File: src/rtl/proc_trace_buf_pkg.sv
// Shared definitions for the proc trace capture block: datapath widths,
// trace FSM state encoding and the packed trace entry layout.
package proc_trace_buf_pkg;

  localparam int OPCODE_WIDTH = 6;
  localparam int VALUE_WIDTH  = 16;
  localparam int MEM_WIDTH    = 8;
  localparam int TS_WIDTH     = 16;

  typedef enum logic [1:0] {
    IDLE  = 2'd0,
    ARMED = 2'd1,
    POST  = 2'd2,
    DONE  = 2'd3
  } trace_state_t;

  typedef struct packed {
    logic [OPCODE_WIDTH-1:0] op_code;
    logic [VALUE_WIDTH-1:0]  alu_out;
    logic [MEM_WIDTH-1:0]    dest_addr;
    logic [1:0]              dest_choice;
  } trace_entry_t;

endpackage

File: src/rtl/proc_trace_buf_trace_ram.sv
// Trace storage: DEPTH x WIDTH, one synchronous write port, one
// asynchronous read port, no reset on the array.
module trace_ram #(
  parameter int DEPTH = 8,
  parameter int WIDTH = 32
) (
  input  logic                     clk,
  input  logic                     we,
  input  logic [$clog2(DEPTH)-1:0] waddr,
  input  logic [WIDTH-1:0]         wdata,
  input  logic [$clog2(DEPTH)-1:0] raddr,
  output logic [WIDTH-1:0]         rdata
);

  logic [WIDTH-1:0] mem [DEPTH];

  always_ff @(posedge clk) begin
    if (we) mem[waddr] <= wdata;
  end

  assign rdata = mem[raddr];

endmodule

File: src/rtl/proc_trace_buf.sv
// Circular trace capture for proc with trigger/post-trigger freeze and
// valid/ready readout. Define PROC_TRACE_TIMESTAMP_EN to prepend a cycle stamp.
module proc_trace_buf #(
  parameter int OPCODE_WIDTH = proc_trace_buf_pkg::OPCODE_WIDTH,
  parameter int VALUE_WIDTH  = proc_trace_buf_pkg::VALUE_WIDTH,
  parameter int MEM_WIDTH    = proc_trace_buf_pkg::MEM_WIDTH,
  parameter int DEPTH        = 8,
  parameter int POST_TRIG    = 2,
`ifdef PROC_TRACE_TIMESTAMP_EN
  localparam int ENTRY_W = proc_trace_buf_pkg::TS_WIDTH + OPCODE_WIDTH + VALUE_WIDTH + MEM_WIDTH + 2
`else
  localparam int ENTRY_W = OPCODE_WIDTH + VALUE_WIDTH + MEM_WIDTH + 2
`endif
) (
  input  logic                    clk,
  input  logic                    rst,
  input  logic                    cap_valid,
  input  logic [OPCODE_WIDTH-1:0] op_code,
  input  logic [VALUE_WIDTH-1:0]  alu_out,
  input  logic [MEM_WIDTH-1:0]    dest_addr,
  input  logic [1:0]              dest_choice,
  input  logic                    arm,
  input  logic                    abort,
  input  logic [OPCODE_WIDTH-1:0] trig_opcode,
  input  logic                    rd_ready,
  output logic                    rd_valid,
  output logic [ENTRY_W-1:0]      rd_data,
  output logic                    rd_last,
  output logic [1:0]              state,
  output logic                    overflow
);
  import proc_trace_buf_pkg::*;

  localparam int AW = $clog2(DEPTH);
  localparam logic [AW:0]   FULL      = (AW+1)'(DEPTH);
  localparam logic [AW-1:0] POST_INIT = AW'(POST_TRIG);

  trace_state_t    st;
  logic [AW-1:0]   wr_ptr, rd_ptr, post_cnt;
  logic [AW:0]     count, remaining;
  logic            wr_en, trig_hit;
  logic [AW-1:0]   wr_ptr_nx, rd_start;
  logic [AW:0]     count_nx;
  logic [ENTRY_W-1:0] wr_data;

`ifdef PROC_TRACE_TIMESTAMP_EN
  logic [TS_WIDTH-1:0] ts;

  always_ff @(posedge clk or negedge rst) begin
    if (!rst) ts <= '0;
    else      ts <= ts + TS_WIDTH'(1);
  end

  assign wr_data = {ts, op_code, alu_out, dest_addr, dest_choice};
`else
  assign wr_data = {op_code, alu_out, dest_addr, dest_choice};
`endif

  // Readout start is derived from the post-write pointer/count so that the
  // window is readable on the very first DONE cycle.
  always_comb begin
    wr_en     = (st == ARMED || st == POST) && cap_valid && !abort;
    trig_hit  = (op_code == trig_opcode);
    wr_ptr_nx = wr_ptr + AW'(1);
    count_nx  = (count == FULL) ? count : count + (AW+1)'(1);
    rd_start  = wr_ptr_nx - count_nx[AW-1:0];
  end

  always_ff @(posedge clk or negedge rst) begin
    if (!rst) begin
      st        <= IDLE;
      wr_ptr    <= '0;
      rd_ptr    <= '0;
      post_cnt  <= '0;
      count     <= '0;
      remaining <= '0;
      overflow  <= 1'b0;
    end else if (abort) begin
      st        <= IDLE;
      wr_ptr    <= '0;
      rd_ptr    <= '0;
      post_cnt  <= '0;
      count     <= '0;
      remaining <= '0;
      overflow  <= 1'b0;
    end else begin
      unique case (st)
        IDLE: begin
          if (arm) begin
            st       <= ARMED;
            wr_ptr   <= '0;
            count    <= '0;
            overflow <= 1'b0;
          end
        end
        ARMED, POST: begin
          if (cap_valid) begin
            wr_ptr <= wr_ptr_nx;
            count  <= count_nx;
            if (count == FULL) overflow <= 1'b1;
            if (st == ARMED) begin
              if (trig_hit) begin
                if (POST_TRIG == 0) begin
                  st        <= DONE;
                  rd_ptr    <= rd_start;
                  remaining <= count_nx;
                end else begin
                  st       <= POST;
                  post_cnt <= POST_INIT;
                end
              end
            end else begin
              post_cnt <= post_cnt - AW'(1);
              if (post_cnt == AW'(1)) begin
                st        <= DONE;
                rd_ptr    <= rd_start;
                remaining <= count_nx;
              end
            end
          end
        end
        DONE: begin
          if (rd_ready && remaining != '0) begin
            rd_ptr    <= rd_ptr + AW'(1);
            remaining <= remaining - (AW+1)'(1);
            if (remaining == (AW+1)'(1)) st <= IDLE;
          end
        end
        default: st <= IDLE;
      endcase
    end
  end

  assign state    = st;
  assign rd_valid = (st == DONE) && (remaining != '0);
  assign rd_last  = rd_valid && (remaining == (AW+1)'(1));

  trace_ram #(
    .DEPTH(DEPTH),
    .WIDTH(ENTRY_W)
  ) u_trace_ram (
    .clk  (clk),
    .we   (wr_en),
    .waddr(wr_ptr),
    .wdata(wr_data),
    .raddr(rd_ptr),
    .rdata(rd_data)
  );

endmodule

File: config.mk
export PLATFORM = ihp-sg13g2
export DESIGN_NAME = proc_trace_buf
export DESIGN_NICKNAME = d
export VERILOG_FILES = /design/src/rtl/proc_trace_buf_pkg.sv /design/src/rtl/proc_trace_buf_trace_ram.sv /design/src/rtl/proc_trace_buf.sv
export SDC_FILE = /design/constraint.sdc
export NUM_CORES = 1
export LEC_CHECK = 0
export BUFFER_PORTS_ARGS = -buffer_cell sg13g2_buf_2
export CAP_MARGIN = 10
export CORE_MARGIN = 25
export CORE_UTILIZATION = 55
export CTS_BUF_LIST = sg13g2_buf_4 sg13g2_buf_8
export DETAILED_ROUTE_END_ITERATION = 6
export PLACE_DENSITY = 0.84
export SETUP_SLACK_MARGIN = 0.4
export SLEW_MARGIN = 20
export SYNTH_ARGS = -nofsm -noshare
export SYNTH_HDL_FRONTEND = slang
export SYNTH_HIERARCHICAL = 1
export SYNTH_SLANG_ARGS = --single-unit
export TNS_END_PERCENT = 10
File: constraint.sdc
create_clock -name clk -period 1.4 [get_ports clk]
set_clock_uncertainty 0.15 [all_clocks]
set_input_delay 0.07 -clock clk [delete_from_list [all_inputs] [get_ports clk]]
set_output_delay 0.07 -clock clk [all_outputs]
set_load 0.03 [all_outputs]
==> results of run 1 <==
-- cells by family (layout without fill, tap and decap cells) --
kind of cell | count (synthesis) | in the layout | share of synthesized area
flip-flops | 276 | 276 | 0.561
XOR/XNOR | 13 | 13 | 0.00783
multiplexers | 354 | 354 | 0.324
AND/OR/NAND/NOR | 92 | 92 | 0.0352
other | 1 | 256 | 0.000301
buffers and inverters | 100 | 307 | 0.0512
AO/OA/AOI/OAI | 48 | 48 | 0.0199
-- power groups by stage --
stage | logic [uW] | registers (uW) | clock network (uW)
global placement | 3570 | 12700 | 0
global route | 4520 | 12700 | 4870
CTS | 4100 | 12600 | 4570
detailed placement | 3630 | 12800 | 0
finish | 4210 | 12600 | 4570
floorplan | 2770 | 12600 | 0
-- Yosys cell counts (3+ instances only) --
master    count
dfrbpq_1    276
mux2_1      226
mux2_2       64
mux4_1       64
buf_1        37
buf_8        27
o21ai_1      25
nand2_1      18
inv_1        14
nor2_1       13
a21oi_1      11
buf_2        11
buf_4        10
nand3_1      10
xnor2_1       9
nand2b_1      7
and2_1        6
nor2_2        6
nor2b_1       6
nor3_1        6
or2_1         6
a21o_1        4
a22oi_1       4
xor2_1        4
a221oi_1      3
-- routing by layer --
layer | vias up | GRT usage | share of wire
Metal5 | - | 0 | 0.000048
Metal4 | 2 | 0.000568 | 0.010
Metal3 | 85 | 0.125 | 0.43
Metal2 | 3635 | 0.199 | 0.56
Metal1 | 4175 | - | -
-- worst register-to-register path: cells and delay by family, from the launching register on --
kind          cells  stage delay, ns
flops             1            0.19
mux               1            0.16
simple gates      3            0.34
buf+inv           4            0.37
xor+xnor          1            0.13
-- per-stage QoR --
| stage | setup slack (ns) | area, sq um | setup TNS (ns) |
|---|---|---|---|
| 6_report | -0.0832 | 30000 | -7.68 |
| 5_1_grt | -0.169 | 30000 | -25.45 |
| 4_1_cts | -0.112 | 29700 | -5.10 |
| 3_5_place_dp | -0.0446 | 27200 | -1.77 |
| 3_3_place_gp | 0.000292 | 27200 | 0 |
| 2_1_floorplan | -0.132 | 26000 | -20.89 |
-- final timing paths --
check,to,slack (ns)
max,rd_data[0],-0.08
min,u_trace_ram/mem[1][26],0.02
max reg2reg,u_trace_ram/mem[3][24],-0.08
min reg2reg,count[3],0.16
max in group asynchronous,wr_ptr[2],0.62
min in group asynchronous,state[1],0.19
-- state kept, by name, summed over array words and instances, names as in the netlist --
| signal | cells |
|---|---|
| u_trace_ram/mem | 256 |
| count | 4 |
| remaining | 4 |
| post_cnt | 3 |
| rd_ptr | 3 |
| wr_ptr | 3 |
| state | 2 |
| overflow | 1 |
-- repair_timing --
action	in CTS	in global routing
pin swaps	5	11
setup endpoints to repair	312	312
hold buffers	34	0
gates resized for setup	89	33
setup buffers	7	8
endpoints found under the hold margin	226	0
-- final cells by class --
| class | count | area [sq um] |
|---|---|---|
| clock buffers | 49 | 1160 |
| clock inverters | 1 | 10.9 |
| fillers | 1636 | 12600 |
| inverters | 15 | 87.1 |
| multi-input cells | 507 | 9380 |
| flip-flops and latches | 276 | 13500 |
| tie cells | 256 | 1860 |
| repair buffers | 242 | 3990 |
==> impl_metrics.tcl, run 1 <==
set metrics [dict create \
    netSwitchingPower_uw 4100 \
    startpoint "rd_ptr[2]" \
    min_delay_path_depth 3 \
    overflow 0 \
    grt_pass1_wl_um 63700 \
    synth_ff_type "dfrbpq_1" \
    cap_violations 0 \
    grt_use_total 0.0791 \
    tightest_slew_ns 0.240 \
    routed_wl_um 41300 \
    clock_latency_ns 0.29 \
    power_uw 21400 \
    drtPass1Iterations 4 \
    num_rows 54 \
    wl_per_cell_um 30.7 \
    max_freq_ghz 0.674 \
    drive_above_1_share 0.238 \
    grt_start_max_net_pins 9 \
    arrival_ns 1.26 \
    portBuffers 80 \
    drv_fanout 0 \
    p_int_uw 17300 \
    dr_wl_metal4_um 431 \
    fin_crit_ns 1.48 \
    startpoint_type "flip-flop" \
    routed_via_density 5.87 \
    synth_area_per_cell_sq_um 27.3 \
    rr_startpoint "state[1]" \
    die_width_um 259 \
    final_net_count 1386 \
    io_pins 81 \
    hold_path_class "input pin to flip-flop" \
    nWellTaps 0 \
    setup_viol 238 \
    finalWorstSetupSlack_ns -0.0832 \
    ir_drop_v 0.0218 \
    netlist_instances 884 \
    clock_sinks 276 \
    critical_path.cell_chain "buf_8 > buf_16 > mux4_1 > mux2_2 > buf_8" \
    root_buffer "buf_8" \
    power_frac_seq 0.590 \
    crit_family "multiplexers" \
    die_h_um 259 \
    hold_slack_ns 0.0229 \
    rsz0062_at_grt "true" \
    crit_fanout 6 \
    place_congestion 0.484 \
    placed_cells 1247 \
    path_class "flip-flop to primary output" \
    syn_area_sq_mm 0.0241 \
    synth-seq-area-share 0.561 \
    clk_path_buf_depth 3 \
    reg2reg_depth 9 \
    fp.coreArea_sq_mm 0.0426 \
    ys_types 39 \
    grt_antenna_before_repair 0 \
    cp.depth 5 \
    start_util 0.565 \
    p_clk_frac 0.213 \
    grt_pass1_vias 8759 \
    post-route-drc-count 0 \
    antenna_cells 0 \
    violations "setup timing" \
    slew_headroom 0.904 \
    drv_slew 0 \
    cts_made_buffers 44 \
    power_density_mw_per_mm2 714 \
    metal3_length_um 17900 \
    ant_nets 0 \
    pwr-share-comb 0.197 \
    timing.final.crit_share 1.06 \
    ys_ff_latch 276 \
    vias 7897 \
    metal2Wirelength_um 23000 \
    status "finished with violations" \
    cp.required_ns 1.18 \
    synth_top_area_cell "dfrbpq_1" \
    final_common_cell "dfrbpq_1" \
    first_iter_violations 436 \
    synthTopCellsByArea "dfrbpq_1 (56%), mux2_1 (17%), mux4_1 (10%), mux2_2 (5.3%), buf_8 (2.6%)" \
    cp_common_cell "buf_8" \
    p_sw_frac 0.192 \
    final_cell_mix "dfrbpq_1 (272), tiehi (256), mux2_1 (220)" \
    leakage_uw 1.06 \
    synth_top_area_frac 0.561 \
    htree_num_levels 3 \
    tritoncts "done" \
    path_clk_slew_ns 0.03 \
    critical-path-max-stage-delay_ns 0.25 \
    yosys_warnings 4 \
    worst-path-buf-inv 3 \
    hp-start "op_code[0]" \
    post-route-util 0.704 \
    slowest_stage "dfrbpq_2" \
    stdcell_count 1346 \
    die_area_sq_mm 0.0672 \
    end_kind "primary output" \
    hpwlAfterDp_um 30100 \
    syn2layout_area_growth_pct 24.5 \
    hold_viol 0 \
]
No activity file was read; power rests on OpenSTA's default activity.
==> inputs of run 2 (changes only) <==
CORE_UTILIZATION = 54   (was 55)
CTS_BUF_LIST = not set   (was sg13g2_buf_4 sg13g2_buf_8)
PLACE_DENSITY = 0.83   (was 0.84)
==> run 2 against run 1 <==
  * The flow still finishes with violations (setup timing)
  * Count of clock-buffer cells in the layout unchanged
  * Power up 13%
  * Sequential cell count stayed put
  * Worst setup slack better by 0.011 ns
  * Die area rose by 1.5%
  * Register-to-register slack improved by 0.03 ns
  * Core utilization up 0.79 points
  * Final area rose by 3.9%
  * First-iteration DRC count decreased by 8.5%
  * Largest power group unchanged
==> impl_metrics.tcl, run 2 (same netlist as run 1, synthesis figures left out) <==
set metrics [dict create \
    drv_slew 0 \
    start_util 0.550 \
    die_h_um 261 \
    drv_fanout 0 \
    grt_use_total 0.0799 \
    htree_num_levels 3 \
    largest_reg_flops 256 \
    post-route-util 0.712 \
    dr_wl_metal4_um 846 \
    clock_latency_ns 0.31 \
    startpoint_type "flip-flop" \
    root_buffer "buf_8" \
    metal3_length_um 17400 \
    post-route-drc-count 0 \
    fin_crit_ns 1.47 \
    syn2layout_area_growth_pct 29.5 \
    grt_start_max_net_pins 9 \
    final_common_cell "dfrbpq_1" \
    finalWorstSetupSlack_ns -0.0721 \
    wl_per_cell_um 31.8 \
    multi_input_area_sq_mm 0.00944 \
    drive_above_1_share 0.247 \
    antenna_cells 0 \
    final_cell_mix "dfrbpq_1 (273), tiehi (256), mux2_1 (222)" \
    portBuffers 80 \
    setup_viol 181 \
    first_iter_violations 399 \
    final_net_count 1388 \
    rsz0062_at_grt "true" \
    dpl_cell_area_sq_mm 0.0271 \
    tightest_slew_ns 0.240 \
    ir_drop_v 0.0116 \
    tritoncts "done" \
    slew_headroom 0.904 \
    nWellTaps 0 \
    cts_made_buffers 44 \
    routed_via_density 5.96 \
    overflow 0 \
    ant_nets 0 \
    preCtsSetupSlack_ns -0.0511 \
    io_pins 81 \
    arrival_ns 1.25 \
    die_width_um 261 \
    grt_antenna_before_repair 0 \
    fillers 1659 \
    routed_wl_um 42900 \
    hold_viol 0 \
    largest-register "u_trace_ram/mem" \
    max_freq_ghz 0.679 \
    end_kind "primary output" \
    grt_pass1_vias 8895 \
    cp.required_ns 1.18 \
    place_congestion 0.503 \
    hold_slack_ns 0.0185 \
    power_density_mw_per_mm2 773 \
    path_class "flip-flop to primary output" \
    drtPass1Iterations 4 \
    reg_top3 "u_trace_ram/mem: 256 flops, count: 4 flops, remaining: 4 flops" \
    cap_violations 0 \
    hpwlAfterDp_um 29800 \
    design_area_sq_mm 0.0312 \
    timing.final.crit_share 1.05 \
    vias 8029 \
    metal2Wirelength_um 24600 \
    power_uw 24100 \
    clk_path_buf_depth 3 \
    die_area_sq_mm 0.0682 \
    num_rows 55 \
    crit_fanout 7 \
    path_clk_slew_ns 0.03 \
    hold_path_class "input pin to flip-flop" \
    regArea_sq_mm 0.0135 \
    status "finished with violations" \
    clock_sinks 276 \
    fp.coreArea_sq_mm 0.0438 \
    grt_pass1_wl_um 64400 \
    leakage_uw 1.09 \
    violations "setup timing" \
]
-- run 2: metal layers --
metal   vias to the layer above  global-route usage  share of wire
Metal4                        2             0.00113          0.020
Metal3                      141               0.121           0.41
Metal1                     4176                   -              -
Metal2                     3710               0.207           0.57
Metal5                        -                   0              0
-- run 2: repair_timing --
action / 4_1_cts / 5_1_grt
gates cloned: 0 / 0
gates resized for setup: 90 / 70
hold buffers: 35 / 2
setup buffers: 2 / 12
setup endpoints to repair: 312 / 312
hold endpoints to repair: 253 / 7
pin swaps: 5 / 30
-- run 2: final timing paths --
path	slack, ns	startpoint	to	depth (start not counted)
setup / recovery	-0.07	rd_ptr[2]	rd_data[2]	5
hold / removal	0.02	op_code[1]	u_trace_ram/mem[3][27]	3
setup reg to reg	-0.05	state[0]	u_trace_ram/mem[4][19]	9
hold reg to reg	0.16	u_trace_ram/mem[1][29]	u_trace_ram/mem[1][29]	1
max in group asynchronous	0.57	rst	count[3]	3
min in group asynchronous	0.21	rst	remaining[3]	2
-- run 2: area by class of cell --
cell class | instances | share of cell area
Sequential cell | 276 | 0.434
Multi-Input combinational cell | 507 | 0.303
Timing Repair Buffer | 244 | 0.136
Clock buffer | 49 | 0.0650
Tie cell | 256 | 0.0596
Inverter | 15 | 0.00302
Clock inverter | 1 | 0.000349
-- run 2: through the flow --
stage	cells	setup TNS, ns
2_1_floorplan	1139	-20.89
3_3_place_gp	1248	0
3_5_place_dp	1248	-3.62
4_1_cts	1335	-8.45
5_1_grt	1348	-18.48
6_report	1348	-3.98
-- run 2: power by group --
| part | switching [uW] | total (uW) | internal [uW] |
|---|---|---|---|
| Clock | 2320 | 6930 | 4610 |
| Sequential | 429 | 12700 | 12200 |
| Combinational | 1800 | 4520 | 2720 |
| Total | 4550 | 24100 | 19600 |
-- run 2: worst max-delay path: stages, from the launching register on --
cell,delay (ns)
dfrbpq_2,0.24
buf_16,0.11
buf_8,0.10
mux4_1,0.24
mux2_1,0.15
buf_4,0.10
==> inputs of run 3 (changes only) <==
ABC_AREA = 1   (was not set)
CORE_UTILIZATION = 55   (was 54)
==> run 3 against run 2 <==
  * The flow finishes with violations (hold timing, setup timing)
  * Register-to-register slack lost 0.07 ns
  * Via count grew 78%
  * Sequential cell count is the same
  * First-iteration DRC count grew to 3.2 times the previous value
  * Clock power grew 2%
==> impl_metrics.tcl, run 3 <==
set metrics [dict create \
    max_freq_ghz 0.638 \
    hold_path_class "input pin to flip-flop" \
    ys_ff_latch 276 \
    clk_path_buf_depth 3 \
    drtPass1Iterations 5 \
    htree_num_levels 3 \
    violations "hold timing, setup timing" \
    hold_viol 4 \
    routed_via_density 5.88 \
    antenna_cells 0 \
    ff2ff_setup_slack_ns -0.12 \
    tightest_slew_ns 0.269 \
    tritoncts "done" \
    cp.required_ns 1.18 \
    drv_slew 0 \
    synthTopCellsByArea "dfrbpq_1 (49%), nand2_1 (16%), o21ai_1 (8.0%), buf_8 (4.3%), inv_1 (4.3%)" \
    synth_ff_type "dfrbpq_1" \
    die_h_um 274 \
    portBuffers 80 \
    start_util 0.564 \
    ctsHoldBuffers 37 \
    setup_tns_ns -11.67 \
    grt_pass1_vias 13000 \
    synth_top_area_cell "dfrbpq_1" \
    ant_nets 0 \
    crit_fanout 7 \
    largest_reg_flops 256 \
    synth_common_cells "nand2_1 (622), dfrbpq_1 (276), o21ai_1 (243), inv_1 (218), nor2_1 (81)" \
    die_area_sq_mm 0.0752 \
    path_class "flip-flop to primary output" \
    reg_top3 "u_trace_ram/mem: 256 flops, count: 4 flops, remaining: 4 flops" \
    syn2layout_area_growth_pct 30.1 \
    critical_path.cell_chain "buf_2 > buf_8 > buf_16 > buf_16 > nand2_2 > nand3_1 > nand2_2 > nand2_2 > nand2_2 > buf_8" \
    synth_top_area_frac 0.489 \
    preCtsSetupSlack_ns -0.167 \
    syn_area_sq_mm 0.0277 \
    end_kind "primary output" \
    yosys_warnings 4 \
    ys_types 30 \
    drv_fanout 0 \
    synth_area_per_cell_sq_um 14.9 \
    status "finished with violations" \
    wl_per_cell_um 26.0 \
    leakage_uw 1.17 \
    slowest_stage "dfrbpq_2" \
    largest-register "u_trace_ram/mem" \
    metal2Wirelength_um 33400 \
    root_buffer "buf_8" \
    final_common_cell "nand2_1" \
    post-route-drc-count 0 \
    overflow 0 \
    clock_latency_ns 0.31 \
    cap_violations 0 \
    cp_common_cell "nand2_2" \
    critical-path-max-stage-delay_ns 0.20 \
    hpwlAfterDp_um 39100 \
    place_congestion 0.520 \
    slew_headroom 0.893 \
    netlist_instances 1861 \
    startpoint_type "flip-flop" \
    startpoint "rd_ptr[2]" \
    synth-seq-area-share 0.489 \
    drive_above_1_share 0.232 \
    grt_start_max_net_pins 9 \
    fp.coreArea_sq_mm 0.0490 \
    crit_family "buffers and inverters" \
    vias 14300 \
    power_density_mw_per_mm2 996 \
    placed_cells 2298 \
    cts_made_buffers 44 \
    fin_crit_ns 1.57 \
    setup_viol 224 \
    grt_pass1_wl_um 89000 \
    worst-path-buf-inv 5 \
    routed_wl_um 63100 \
    cp.depth 10 \
    io_pins 81 \
    timing.final.crit_share 1.12 \
    crit_end "rd_data[5]" \
    hold_slack_ns -0.0261 \
    first_iter_violations 1262 \
    final_cell_mix "nand2_1 (495), dfrbpq_1 (272), tiehi (256)" \
    stdcell_count 2424 \
    grt_antenna_before_repair 0 \
    path_clk_slew_ns 0.03 \
    clock_sinks 276 \
    grt_use_total 0.0978 \
    power_uw 35800 \
    nWellTaps 0 \
    finalWorstSetupSlack_ns -0.167 \
    yosysMostFrequentCell "nand2_1" \
    rr_endpoint "u_trace_ram/mem[2][10]" \
    dr_wl_metal4_um 5880 \
    rsz0062_at_grt "true" \
    fillers 1945 \
    final_net_count 2464 \
    metal3_length_um 23600 \
    reg2reg_depth 11 \
    ir_drop_v 0.0257 \
    die_width_um 274 \
    arrival_ns 1.35 \
    rr_startpoint "state[0]" \
    num_rows 58 \
]
run 3: logic make-up after synthesis:
kind of cell | synth area share
compound gates | 0.106
simple gates | 0.263
other cells | 0.000262
buf+inv | 0.136
flops | 0.489
xor+xnor | 0.00629
run 3: worst reg2reg max path, stage by stage, from the launching register on:
cell      delay (ns)
dfrbpq_2        0.19
nand2_2         0.05
nand2_2         0.06
nor2_2          0.08
inv_2           0.04
nor2_2          0.09
nor2b_2         0.16
nand2_2         0.09
buf_8           0.12
buf_16          0.09
buf_16          0.07
o21ai_1         0.15
run 3: how the worst min path moves through the flow:
stage | startpoint | end | cells past startpoint | slack, ns
after floorplan | rst | count[0] | 0 | 0.02
after global placement | u_trace_ram/mem[0][31] | u_trace_ram/mem[0][31] | 2 | 0.13
after detailed placement | u_trace_ram/mem[4][13] | u_trace_ram/mem[4][13] | 2 | 0.13
after CTS | abort | remaining[1] | 4 | -0.06
after global routing | abort | remaining[0] | 4 | -0.05
final | abort | remaining[0] | 4 | -0.03
run 3: cell type report:
class | instances | area [sq um] | share of cell area
clock buffers | 49 | 2030 | 0.0563
clock inverters | 1 | 10.9 | 0.000302
inverters | 224 | 1280 | 0.0356
multi-input cells | 1252 | 11000 | 0.306
flip-flops and latches | 276 | 13500 | 0.376
tie cells | 256 | 1860 | 0.0516
repair buffers | 366 | 6260 | 0.174
run 3: routing by layer:
metal / GRT usage / vias up / share of wire
Metal2: 0.258 / 6573 / 0.53
Metal4: 0.00770 / 15 / 0.093
Metal5: 0 / - / 0.0018
Metal1: - / 6844 / -
Metal3: 0.139 / 824 / 0.37
run 3: where the power goes:
| group | switching (uW) | internal, uW | total [uW] |
|---|---|---|---|
| Clock | 2470 | 4610 | 7080 |
| Combinational | 7490 | 7350 | 14800 |
| Sequential | 761 | 13200 | 13900 |
| Total | 10700 | 25100 | 35800 |
run 3: what timing repair did:
action	4_1_cts	5_1_grt
resized for setup	314	188
pin swaps	53	66
endpoints found under the setup margin	312	312
hold endpoints to repair	264	4
setup buffers	13	26
run 3: per-stage QoR:
step | utilization | cell area (sq um)
detailed placement | 0.609 | 29900
CTS | 0.705 | 34600
global route | 0.734 | 36000
floorplan | - | 29500
finish | 0.734 | 36000
global placement | 0.608 | 29800
